<file path="src/rtl/parity_err_monitor.sv">
// Parity error monitor: debounces upstream parity failures into an alarm with hysteresis.
// Optional sticky failure flag enabled by defining PARITY_MON_STICKY_EN.
module parity_err_monitor #(
  parameter int unsigned THRESH  = 3,
  parameter int unsigned RECOVER = 4,
  parameter int unsigned CNT_W   = 8
) (
  input  logic             clk,
  input  logic             rst,
  input  logic             in_valid,
  input  logic             parity_in,
  input  logic             clr,
  output logic [CNT_W-1:0] err_cnt,
  output logic [3:0]       consec_cnt,
  output logic             alarm,
  output logic             alarm_pulse,
  output logic             sticky_err
);

  typedef enum logic [1:0] {
    S_OK      = 2'd0,
    S_SUSPECT = 2'd1,
    S_ALARM   = 2'd2,
    S_RECOVER = 2'd3
  } state_t;

  localparam logic [3:0] THRESH_C  = 4'(THRESH);
  localparam logic [3:0] RECOVER_C = 4'(RECOVER);

  state_t           state, state_next;
  logic [3:0]       good_run, good_next, consec_next;
  logic [CNT_W-1:0] err_next;
  logic             alarm_next, pulse_next;
  logic             fail, good;

  assign fail = in_valid & parity_in;
  assign good = in_valid & ~parity_in;

  // State and counter registers; clr drops any same-cycle sample.
  always_ff @(posedge clk) begin
    if (rst || clr) begin
      state       <= S_OK;
      good_run    <= '0;
      consec_cnt  <= '0;
      err_cnt     <= '0;
      alarm       <= 1'b0;
      alarm_pulse <= 1'b0;
    end else begin
      state       <= state_next;
      good_run    <= good_next;
      consec_cnt  <= consec_next;
      err_cnt     <= err_next;
      alarm       <= alarm_next;
      alarm_pulse <= pulse_next;
    end
  end

  always_comb begin
    state_next  = state;
    consec_next = consec_cnt;
    good_next   = good_run;
    case (state)
      S_OK: begin
        if (fail) begin
          consec_next = 4'd1;
          state_next  = (THRESH_C == 4'd1) ? S_ALARM : S_SUSPECT;
        end
      end
      S_SUSPECT: begin
        if (fail) begin
          consec_next = consec_cnt + 4'd1;
          if (consec_cnt + 4'd1 == THRESH_C) state_next = S_ALARM;
        end else if (good) begin
          consec_next = '0;
          state_next  = S_OK;
        end
      end
      S_ALARM: begin
        if (good) begin
          consec_next = '0;
          if (RECOVER_C == 4'd1) begin
            good_next  = '0;
            state_next = S_OK;
          end else begin
            good_next  = 4'd1;
            state_next = S_RECOVER;
          end
        end else if (fail) begin
          if (consec_cnt != 4'hF) consec_next = consec_cnt + 4'd1;
        end
      end
      S_RECOVER: begin
        if (good) begin
          if (good_run + 4'd1 == RECOVER_C) begin
            good_next  = '0;
            state_next = S_OK;
          end else begin
            good_next = good_run + 4'd1;
          end
        end else if (fail) begin
          good_next   = '0;
          consec_next = 4'd1;
          state_next  = S_ALARM;
        end
      end
      default: state_next = S_OK;
    endcase
  end

  // Outputs are decoded from the next state so they land in registers.
  always_comb begin
    err_next   = (fail && (err_cnt != '1)) ? err_cnt + CNT_W'(1) : err_cnt;
    alarm_next = (state_next == S_ALARM) || (state_next == S_RECOVER);
    pulse_next = ((state == S_OK) || (state == S_SUSPECT)) && (state_next == S_ALARM);
  end

`ifdef PARITY_MON_STICKY_EN
  always_ff @(posedge clk) begin
    if (rst || clr) sticky_err <= 1'b0;
    else if (fail)  sticky_err <= 1'b1;
  end
`else
  assign sticky_err = 1'b0;
`endif

endmodule

</file>
<file path="config.mk">
export PLATFORM = ihp-sg13g2
export DESIGN_NAME = parity_err_monitor
export DESIGN_NICKNAME = d
export VERILOG_FILES = /design/src/rtl/parity_err_monitor.sv
export SDC_FILE = /design/constraint.sdc
export NUM_CORES = 1
export LEC_CHECK = 0
export BUFFER_PORTS_ARGS = -buffer_cell sg13g2_buf_2
export CAP_MARGIN = 20
export CORE_ASPECT_RATIO = 1.1
export CORE_MARGIN = 20
export CORE_UTILIZATION = 45
export CTS_BUF_LIST = sg13g2_buf_16
export DETAILED_ROUTE_END_ITERATION = 6
export PLACE_DENSITY = 0.67
export SYNTH_ARGS = -nofsm -noshare
export SYNTH_HDL_FRONTEND = slang
export SYNTH_SLANG_ARGS = --single-unit
</file>
<file path="constraint.sdc">
create_clock -name clk -period 1 [get_ports clk]
set_input_delay 0.05 -clock clk [delete_from_list [all_inputs] [get_ports clk]]
set_output_delay 0.05 -clock clk [all_outputs]
set_load 0.03 [all_outputs]
</file>
==> results.md, run 1 <==
- Metal3 routed WL: ~1.5 mm
- Worst Hold Launch: in_valid
- Max-slew violations: 0
- Number of max-cap violations: 0
- Worst EP required: 1000 ps
- Yosys warns: 1
- Setup Fix Bufs, Post-CTS: 0
- Number of max-fanout violations in the final report: 0
- Worst path cell trace: and4_1 -> nand3_1 -> nand2b_1 -> a22oi_1 -> o21ai_1
- Post-place instance area: 2320 sq um
- Synthesis-stage register bit count: 19
- # nets final: roughly 190
- Clock Tree Root: buf_16
- Worst Setup Start Kind: flop
- Final worst-path cycle share: 92.6%
- Combinational power share: around 3.2%
- Pin count of the biggest net entering global routing: 9
- DIE AREA: 11600 sq um
- Stages on the worst setup path: 5
- Detailed Routing Iterations Pass 1: 4
- DRC Markers: 0
- Switching pwr: around 0.00030 W
- Int Power: around 0.0018 W
- Clock Power Share: roughly 47%
- Port bufs: 18
- Count of final hold-check violations: 0
- CP peak stage delay: 220 ps
- CP bufs+invs: 0
- Clock H-tree levels: 2
- Row cnt: 18
- Routed WL: ~3.6 mm
- Wire length on Metal2: 1.96 mm
- Slew headroom: just under 90%
- CTS tree: built
- Routed vias: about 1000
- Worst EP arrival: 930 ps
- Achievable frequency: 1.08 GHz
- P_leak: roughly 130 nW
- Number of distinct library cells after synthesis: 29
- Total CTS buffers: 5
- RR Endpoint: consec_cnt[2]$_SDFFE_PP0P_
- FILL cells: 245
- Crit Path Category: flop to flop
- Hold Path Class: primary input to flop
- Clk sinks: 19
- DIE HEIGHT: ~110 um
- Period minus WS final: 926 ps
- Final RePlAce weighted congestion: about 0.49
- Reg power frac: between 40% and 50%
- I/O pin total: 20
- Pwr Density: a little over 800 nW/um^2
- Worst Tran Pin Value: between 200 and 300 ps
- Total grt overflow: 0
- Unrepaired setup endpoints after global routing: no
- Worst Setup End Kind: flop
- Clock skew: around 2.7 ps
- Clock transition at path regs: approximately 20 ps
- DR iter-0 viols: ~70
- Clock Path Buffers: 2
- R2r setup slk: 70 ps
- Antenna violation net count after detailed routing: 0
- Synthesized area per cell: about 15 sq um
- Share of layout cells above drive strength 1: between 10% and 20%
- R2R depth: 5
- WL per Instance: approximately 20 um
- Metal4 WL: between 90 and 100 um
- Core Box Area: 4380 sq um
- Setup violations, final: 0
- Cells after Synth: roughly 130
- Initial antenna violation count: 0
- Vias in the first global route: around 980
- Post-detailed-placement half-perimeter wirelength: ~2.8 mm
- GRT Resource Usage Total: around 4.6%
- Initial Util: 47.1%
- Crit path max fanout: 5
- Finished Cell Area: ~2600 sq um
- Area growth syn-to-layout: 24.5%
- Total negative slack: 0 ps
- Cell family with most CP delay: simple AND/OR/NAND/NOR gates
- First-pass GRT wire length: about 5.6 mm
- Sw Ratio: between 10 and 15%
- CP max-delay cell: dfrbpq_1
- Power, Total: between 0.002 and 0.0025 W
- Hold path depth: 2
- Worst Hold End: consec_cnt[0]$_SDFFE_PP0P_
- Post-synthesis sequential area ratio: 45.2%
- Mapped cell area: around 2100 sq um
- Die width: roughly 100 um
- Worst skew pair latency: ~130 ps
- Max IR drop VDD: approximately 0.012 V
- Status: complete, no violations
- Tapcells: 0
- Via density: between 5 and 6
- Antenna diode count: 0
- Reg2reg start: consec_cnt[2]$_SDFFE_PP0P_
==> per-layer routing <==
layer   GRT usage, %  share of wire, %
Metal2          11.9                55
Metal3          7.11                42
Metal4             0               2.7
Metal5             0                 0
==> placed cells by master (no fill, tap or decap), drive strengths merged, types with 6 or more instances in the layout <==
cell and count:
tiehi 19, buf 34, nor3 6, nand3 10
nand2b 6, nand2 10, nor2b 6, a22oi 6
nor2 18, o21ai 13, dfrbpq 19, a21oi 10
==> power by group through the flow <==
stage | logic (W) | clock network (W) | registers [W]
final | 0.0000666 | 0.000985 | 0.00104
after detailed placement | 0.0000646 | 0 | 0.00105
after global routing | 0.0000737 | 0.00103 | 0.00104
after global placement | 0.0000644 | 0 | 0.00105
after CTS | 0.0000649 | 0.000996 | 0.00104
after floorplan | 0.0000521 | 0 | 0.00105
==> final cells by class <==
class,instances,area [sq um],share of cell area [%]
multi-input cells,104,992,38.7
flip-flops and latches,19,933,36.4
repair buffers,29,245,9.55
clock buffers,5,227,8.85
tie cells,20,145,5.66
inverters,3,16.3,0.637
clock inverters,1,5.44,0.212
==> worst max-delay path by stage <==
stage	startpoint	endpoint	slack, ps
final	consec_cnt[2]$_SDFFE_PP0P_	consec_cnt[2]$_SDFFE_PP0P_	70
after global routing	state[0]$_SDFF_PP0_	consec_cnt[1]$_SDFFE_PP0P_	2
after CTS	alarm$_SDFF_PP0_	consec_cnt[3]$_SDFFE_PP0P_	60
after detailed placement	alarm$_SDFF_PP0_	consec_cnt[2]$_SDFFE_PP0P_	60
after global placement	alarm$_SDFF_PP0_	consec_cnt[3]$_SDFFE_PP0P_	90
after floorplan	alarm$_SDFF_PP0_	consec_cnt[1]$_SDFFE_PP0P_	20
==> timing repair <==
item | CTS | global route
setup endpoints to repair | 0 | 8
resized for setup | 0 | 3
hold buffers | 0 | 0
==> cells by family after synthesis <==
group / Yosys count / share of synthesized area (%)
AO/OA/AOI/OAI: 32 / 15.4
XOR/XNOR: 3 / 2.11
buffers and inverters: 9 / 6.08
flip-flops: 19 / 45.2
multiplexers: 1 / 0.881
other: 2 / 0.705
AND/OR/NAND/NOR: 68 / 29.6
==> registers in the layout, summed over array words and instances (netlist names) <==
register and cells:
err_cnt 8, alarm_pulse 1, alarm 1, state 1, good_run 4, consec_cnt 4
==> Yosys cell counts <==
cell	n	share of area [%]
nand2_1	9	3.2
nand3_1	10	4.4
buf_8	4	4.6
and3_1	1	0.62
buf_1	2	0.70
or2_1	1	0.44
nand2b_1	6	2.6
nor2_1	16	5.6
nor2b_1	6	2.6
inv_1	3	0.79
and2_1	2	0.88
mux2_1	1	0.88
tielo	1	0.35
nand4_1	2	1.1
nor4_1	1	0.53
a21o_1	3	1.9
o21ai_1	13	5.7
nor2_2	2	1.1
a21oi_2	1	0.70
nand2_2	1	0.53
nand3b_1	2	1.2
and4_1	3	2.1
a21oi_1	9	4.0
nor3_1	6	2.6
tiehi	1	0.35
xnor2_1	1	0.70
dfrbpq_1	19	45
xor2_1	2	1.4
a22oi_1	6	3.2
==> through the flow <==
stage	util, %	std cells	hold slack [ps]	setup slack [ps]
after global placement	53.1	175	249	91.3
after CTS	58.4	181	101	60.4
after floorplan	-	152	191	16.1
final	58.6	181	110	73.6
after detailed placement	53.1	175	249	64.9
after global routing	58.6	181	123	2.14
No activity file was read; power rests on OpenSTA's default activity.
==> run 2: changes to the inputs <==
Clock period 1 ns to 1.1 ns, I/O delays scaled along.
==> run 2 against run 1 <==
- routed wire length down 3.3%
- flip-flop and latch count unchanged
- register-to-register slack improved by 30 ps
- power down 9.4%
- final area down 1.7%
- global-route usage unchanged
- critical path depth stayed put
- critical endpoint unchanged
- worst setup slack better by 34 ps
- combinational power down 13%
- largest cell class unchanged
- largest power group unchanged
- count of clock-buffer cells in the layout stayed put
==> results.md, run 2 (same netlist as run 1, synthesis figures left out) <==
- Status: complete, no violations
- CP max-delay cell: dfrbpq_1
- Detailed Routing Iterations Pass 1: 4 (unchanged)
- DRC Markers: 0 (unchanged)
- Area growth syn-to-layout: 22.4%
- Clock Tree Root: buf_16
- Final RePlAce weighted congestion: 0.486 (+0.10%)
- DIE AREA: 11600 sq um (unchanged)
- Power, Total: 0.00189 W (-9.4%)
- Worst EP required: 1090 ps (+90 ps)
- Most frequent cells in the layout: dfrbpq_1, tiehi, buf_2
- Routed vias: 991 (-2.4%)
- Row cnt: 18 (unchanged)
- Number of max-cap violations: 0 (unchanged)
- Register with the most flip-flops: err_cnt
- CTS tree: built
- WL per Instance: 19.6 um (-0.53%)
- Final worst-path cycle share: 90.2% (-2.4 points)
- Setup violations, final: 0 (unchanged)
- Total CTS buffers: 5 (unchanged)
- Unrepaired setup endpoints after global routing: no
- Share of layout cells above drive strength 1: 15.3% (-1.2 points)
- Area of the multi-input gates: 989 sq um (-0.37%)
- Worst EP arrival: 990 ps (+60 ps)
- CP bufs+invs: 0 (unchanged)
- Top flop regs: err_cnt x8, consec_cnt x4, good_run x4
- CP peak stage delay: 250 ps (+30 ps)
- Pin count of the biggest net entering global routing: 9 (unchanged)
- DIE HEIGHT: 111 um (unchanged)
- Achievable frequency: 1.01 GHz (-6.7%)
- Core Box Area: 4380 sq um (unchanged)
- First-pass GRT wire length: 5.88 mm (+4.2%)
- Highest routed metal layer: Metal4
- Port bufs: 18 (unchanged)
- I/O pin total: 20 (unchanged)
- Metal4 WL: 37 um (-62%)
- Total grt overflow: 0 (unchanged)
- GRT Resource Usage Total: 4.60% (unchanged)
- Worst skew pair latency: 130 ps (about the same)
- Combinational power share: 3.1% (about the same)
- Post-detailed-placement half-perimeter wirelength: 2.68 mm (-3.3%)
- Final core occ: 57.6% (-1.0 points)
- CP most frequent cell: a22oi_1
- Via density: 5.63 (+0.41%)
- Clock transition at path regs: 20 ps (about the same)
- Worst Setup End Kind: flop
- Hold Path Class: primary input to flop
- Total negative slack: 0 ps (unchanged)
- Int Power: 0.00162 W (-9.2%)
- Clk sinks: 19 (unchanged)
- Pwr Density: 752 nW/um^2 (-7.9%)
- P_leak: 126 nW (+0.30%)
- Metal3 routed WL: 1.45 mm (-3.8%)
- Max IR drop VDD: 0.0117 V (+1.5%)
- Vias in the first global route: 1020 (+4.0%)
- Hold_buf cts: 0 (unchanged)
- Reg power frac: 49.9% (+0.2 points)
- Initial Util: 47.1% (unchanged)
- Routed WL: 3.45 mm (-3.3%)
- Switching pwr: 0.000271 W (-11%)
- Crit Path Category: flop to flop
- Worst path cell trace: nor2b_1 -> a22oi_1 -> nor2_2 -> a22oi_1 -> o21ai_1
- FILL cells: 257 (+4.9%)
- Tapcells: 0 (unchanged)
- Worst Tran Pin Value: 326 ps (+62.2 ps)
- DR iter-0 viols: 63 (-13%)
- Slew headroom: 87.0% (-2.5 points)
- Initial antenna violation count: 0 (unchanged)
- Crit path max fanout: 8 (+3)
- Wire length on Metal2: 1.96 mm (+0.15%)
- Antenna violation net count after detailed routing: 0 (unchanged)
- Max reg flops: 8 (unchanged)
- Period minus WS final: 992 ps (+66.1 ps)
- # resized after CTS: 0 (unchanged)
- FF+latch area: 931 sq um (-0.19%)
- Number of max-fanout violations in the final report: 0 (unchanged)
- Clock Power Share: 47.0% (about the same)
- Clock H-tree levels: 2 (unchanged)
- # nets final: 182 (-2.7%)
- Count of final hold-check violations: 0 (unchanged)
- Antenna diode count: 0 (unchanged)
- Hold slack: 222 ps (+113 ps)
- Cell family with most CP delay: compound AO/OA/AOI/OAI gates
- Setup Fix Bufs, Post-CTS: 0 (unchanged)
- Die width: 105 um (unchanged)
- Clock Path Buffers: 2 (unchanged)
- Sw Ratio: 14.3% (-0.23 points)
- Clock skew: 1.43 ps (-1.31 ps)
- Max-slew violations: 0 (unchanged)
- Worst Setup Start Kind: flop
==> run 2: changes by cell type in the layout (fill, tap and decap cells not counted) <==
cell	before	now
dfrbpq_1	18	19
buf_2	19	18
dfrbpq_2	1	0
nor2b_1	5	6
buf_1	10	6
nor2b_2	1	0
==> run 2: tightest hold or removal path: cells and delay by family <==
kind            cells  cell delay (ps)
compound gates      1               80
simple gates        2              120
buf+inv             1               70
==> run 2: area by class of cell <==
cell class | count | share of cell area (%)
Clock inverter | 1 | 0.216
Multi-Input combinational cell | 104 | 39.2
Inverter | 3 | 0.648
Sequential cell | 19 | 36.9
Clock buffer | 5 | 9.00
Timing Repair Buffer | 24 | 8.21
Tie cell | 20 | 5.76
==> run 2: per-stage QoR <==
stage          setup WS (ps)  instances  cell area, sq um
3_5_place_dp             136        170              2290
3_3_place_gp             175        170              2290
5_1_grt                 5.33        176              2520
4_1_cts                  129        176              2520
6_report                 108        176              2520
2_1_floorplan            116        152              2190
==> run 2: power groups by stage <==
stage                     Sequential [W]  Combinational (W)  Clock (W)
after global placement          0.000952          0.0000562          0
after CTS                       0.000946          0.0000573   0.000903
after detailed placement        0.000952          0.0000569          0
after floorplan                 0.000954          0.0000474          0
after global routing            0.000946          0.0000648   0.000935
final                           0.000946          0.0000579   0.000891
==> run 2: metal layers <==
metal   global-route usage [%]  up-vias
Metal5                       0        -
Metal4                       0        0
Metal3                    6.80       12
Metal2                    12.3      427
Metal1                       -      552
==> run 2: final timing paths <==
| kind | cells after the start | slack [ps] | from | to |
|---|---|---|---|---|
| max | 5 | 110 | alarm$_SDFF_PP0_ | consec_cnt[2]$_SDFFE_PP0P_ |
| min | 4 | 220 | parity_in | good_run[2]$_SDFFE_PP0P_ |
| max reg2reg | 5 | 110 | alarm$_SDFF_PP0_ | consec_cnt[2]$_SDFFE_PP0P_ |
| min reg2reg | 2 | 310 | consec_cnt[3]$_SDFFE_PP0P_ | consec_cnt[3]$_SDFFE_PP0P_ |
==> run 3: changes to the inputs <==
Settings changed: CTS_BUF_LIST sg13g2_buf_16 to default, PLACE_DENSITY 0.67 to 0.69.
Clock period 1.1 ns to 0.9 ns, I/O delays scaled along.
==> run 3 against run 2 <==
- the run now ends with setup timing unresolved
- register-to-register slack worse by 150 ps
- power down 19%
- flip-flop and latch count unchanged
- worst setup slack worse by 150 ps
- combinational power up 49%
- cell count up 11%
- die area unchanged
- routed wire length up 15%
- critical path type unchanged
- largest cell class unchanged
- highest routed layer unchanged
==> results.md, run 3 (same netlist as run 1, synthesis figures left out) <==
- Core Box Area: 4380 sq um (unchanged)
- Reg power frac: 74.3% (+24 points)
- Total grt overflow: 0 (unchanged)
- Number of max-fanout violations in the final report: 0 (unchanged)
- Count of final hold-check violations: 0 (unchanged)
- Share of layout cells above drive strength 1: 24.0% (+8.6 points)
- Clk sinks: 19 (unchanged)
- Worst Hold Launch: in_valid
- Sw Ratio: 15.7% (+1.4 points)
- Detailed Routing Iterations Pass 1: 4 (unchanged)
- # nets final: 201 (+10%)
- Max-slew violations: 0 (unchanged)
- P_leak: 121 nW (-4.0%)
- Initial antenna violation count: 0 (unchanged)
- Antenna violation net count after detailed routing: 0 (unchanged)
- Register with the most flip-flops: err_cnt
- Unrepaired setup endpoints after global routing: yes
- Clock H-tree levels: 2 (unchanged)
- Achievable frequency: 1.06 GHz (+4.9%)
- Hold slack: 58.0 ps (-164 ps)
- GRT Resource Usage Total: 4.87% (+0.27 points)
- Crit path max fanout: 7 (-1)
- RR Endpoint: consec_cnt[1]$_SDFFE_PP0P_
- Hold_buf cts: 0 (unchanged)
- Int Power: 0.00130 W (-20%)
- Finished Cell Area: 2570 sq um (+1.9%)
- CTS tree: built
- Pin count of the biggest net entering global routing: 9 (unchanged)
- Clock skew: 11.9 ps (+10.5 ps)
- Clock Path Buffers: 2 (unchanged)
- Total CTS buffers: 5 (unchanged)
- Initial Util: 47.1% (unchanged)
- Finished Layout Cells: 196 (+11%)
- Power, Total: 0.00154 W (-19%)
- Slew headroom: 90.1% (+3.1 points)
- Final RePlAce weighted congestion: 0.498 (+2.3%)
- Worst Setup Start Kind: flop
- Period minus WS final: 946 ps (-46.5 ps)
- Pwr Density: 600 nW/um^2 (-20%)
- PnR worst setup slack: -45.9 ps (-153 ps)
- Tapcells: 0 (unchanged)
- Clock Tree Root: buf_2
- R2R depth: 7 (+2)
- Post-place instance area: 2380 sq um (+4.2%)
- DR iter-0 viols: 111 (+76%)
- Routed vias: 1099 (+11%)
- DIE AREA: 11600 sq um (unchanged)
- Max reg flops: 8 (unchanged)
- Worst Hold End: consec_cnt[0]$_SDFFE_PP0P_
- Via density: 5.61 (-0.42%)
- Status: complete, but fails checks
- Reg2reg start: alarm$_SDFF_PP0_
- DIE HEIGHT: 111 um (unchanged)
- Hold path depth: 2 (-2)
- Post-detailed-placement half-perimeter wirelength: 2.91 mm (+8.7%)
- I/O pin total: 20 (unchanged)
- R2r setup slk: -50 ps (-150 ps)
- First-pass GRT wire length: 6.16 mm (+4.7%)
- WL per Instance: 20.2 um (+3.0%)
- Area growth syn-to-layout: 24.8%
- Setup violations, final: 2 (+2)
- Worst skew pair latency: 190 ps (+60 ps)
- Vias in the first global route: 1063 (+4.2%)
- Hold Path Class: primary input to flop
- Worst EP required: 960 ps (-130 ps)
- Max IR drop VDD: 0.00672 V (-43%)
- Worst Setup End Kind: flop
- Top flop regs: err_cnt x8, consec_cnt x4, good_run x4
- Crit Path Category: flop to flop
- Clock Power Share: 20.1% (-27 points)
- Port bufs: 18 (unchanged)
- Most frequent cells in the layout: buf_2, buf_1, tiehi
- Die width: 105 um (unchanged)
- DRC Markers: 0 (unchanged)
- Leading cell type in the layout, fill and taps excluded: buf_2
- Failing checks: setup timing
- Final worst-path cycle share: 105% (+15 points)
- Final core occ: 58.7% (+1.1 points)
- Row cnt: 18 (unchanged)
- Routed WL: 3.96 mm (+15%)
- Worst EP arrival: 1010 ps (+20 ps)
- Worst Tran Pin Value: 248 ps (-78.7 ps)
- Combinational power share: 5.6% (+2.5 points)
- Switching pwr: 0.000242 W (-11%)
- Antenna diode count: 0 (unchanged)
- Clock transition at path regs: 60 ps (+40 ps)
- Number of max-cap violations: 0 (unchanged)
- Placed cell count: 181 (+6.5%)
run 3: layer usage:
layer | track usage [%] | up-vias | wire length (um)
Metal1 | - | 583 | -
Metal2 | 13.2 | 474 | 2140
Metal3 | 7.02 | 42 | 1560
Metal5 | 0 | - | 0
Metal4 | 0.0850 | 0 | 256
run 3: worst max-delay path by stage:
stage                                      end  cells past startpoint                        from
global route        consec_cnt[2]$_SDFFE_PP0P_                      5            alarm$_SDFF_PP0_
global placement    consec_cnt[3]$_SDFFE_PP0P_                      6            alarm$_SDFF_PP0_
floorplan           consec_cnt[2]$_SDFFE_PP0P_                      5  consec_cnt[3]$_SDFFE_PP0P_
detailed placement  consec_cnt[2]$_SDFFE_PP0P_                      5         state[0]$_SDFF_PP0_
finish              consec_cnt[1]$_SDFFE_PP0P_                      7            alarm$_SDFF_PP0_
CTS                 consec_cnt[2]$_SDFFE_PP0P_                      5            alarm$_SDFF_PP0_
run 3: power by group through the flow:
stage | logic (W) | clock network [W] | registers [W]
3_3_place_gp | 0.0000718 | 0 | 0.00116
5_1_grt | 0.0000946 | 0.000352 | 0.00114
6_report | 0.0000860 | 0.000310 | 0.00115
4_1_cts | 0.0000799 | 0.000322 | 0.00114
3_5_place_dp | 0.0000735 | 0 | 0.00116
2_1_floorplan | 0.0000581 | 0 | 0.00117
run 3: area by class of cell:
class / instances / area (sq um)
timing repair buffer: 43 / 372
inverter: 3 / 16.3
multi-input combinational: 104 / 1030
tie: 20 / 145
sequential: 19 / 943
clock inverter: 1 / 5.44
fill: 256 / 1810
clock buffer: 6 / 52.6
run 3: worst max-delay path: stages (launching register included):
cell and delay, ps:
dfrbpq_2 230, buf_1 90, nor2b_2 70, a22oi_1 90
nor2_2 90, buf_1 100, a22oi_1 90, o21ai_1 50
run 3: through the flow:
| stage | setup slack [ps] | setup TNS, ps |
|---|---|---|
| after floorplan | 2.95 | 0 |
| after global placement | 37.9 | 0 |
| after detailed placement | -22.2 | -30.3 |
| after CTS | -3.21 | -3.21 |
| after global routing | -91.1 | -323 |
| final | -45.9 | -60.7 |
run 3: timing repair:
| item | CTS | global route |
|---|---|---|
| cloned | 0 | 0 |
| endpoints found under the setup margin | 3 | 13 |
| pin swaps | 3 | 9 |
| setup buffers | 4 | 5 |
| resized for setup | 3 | 9 |
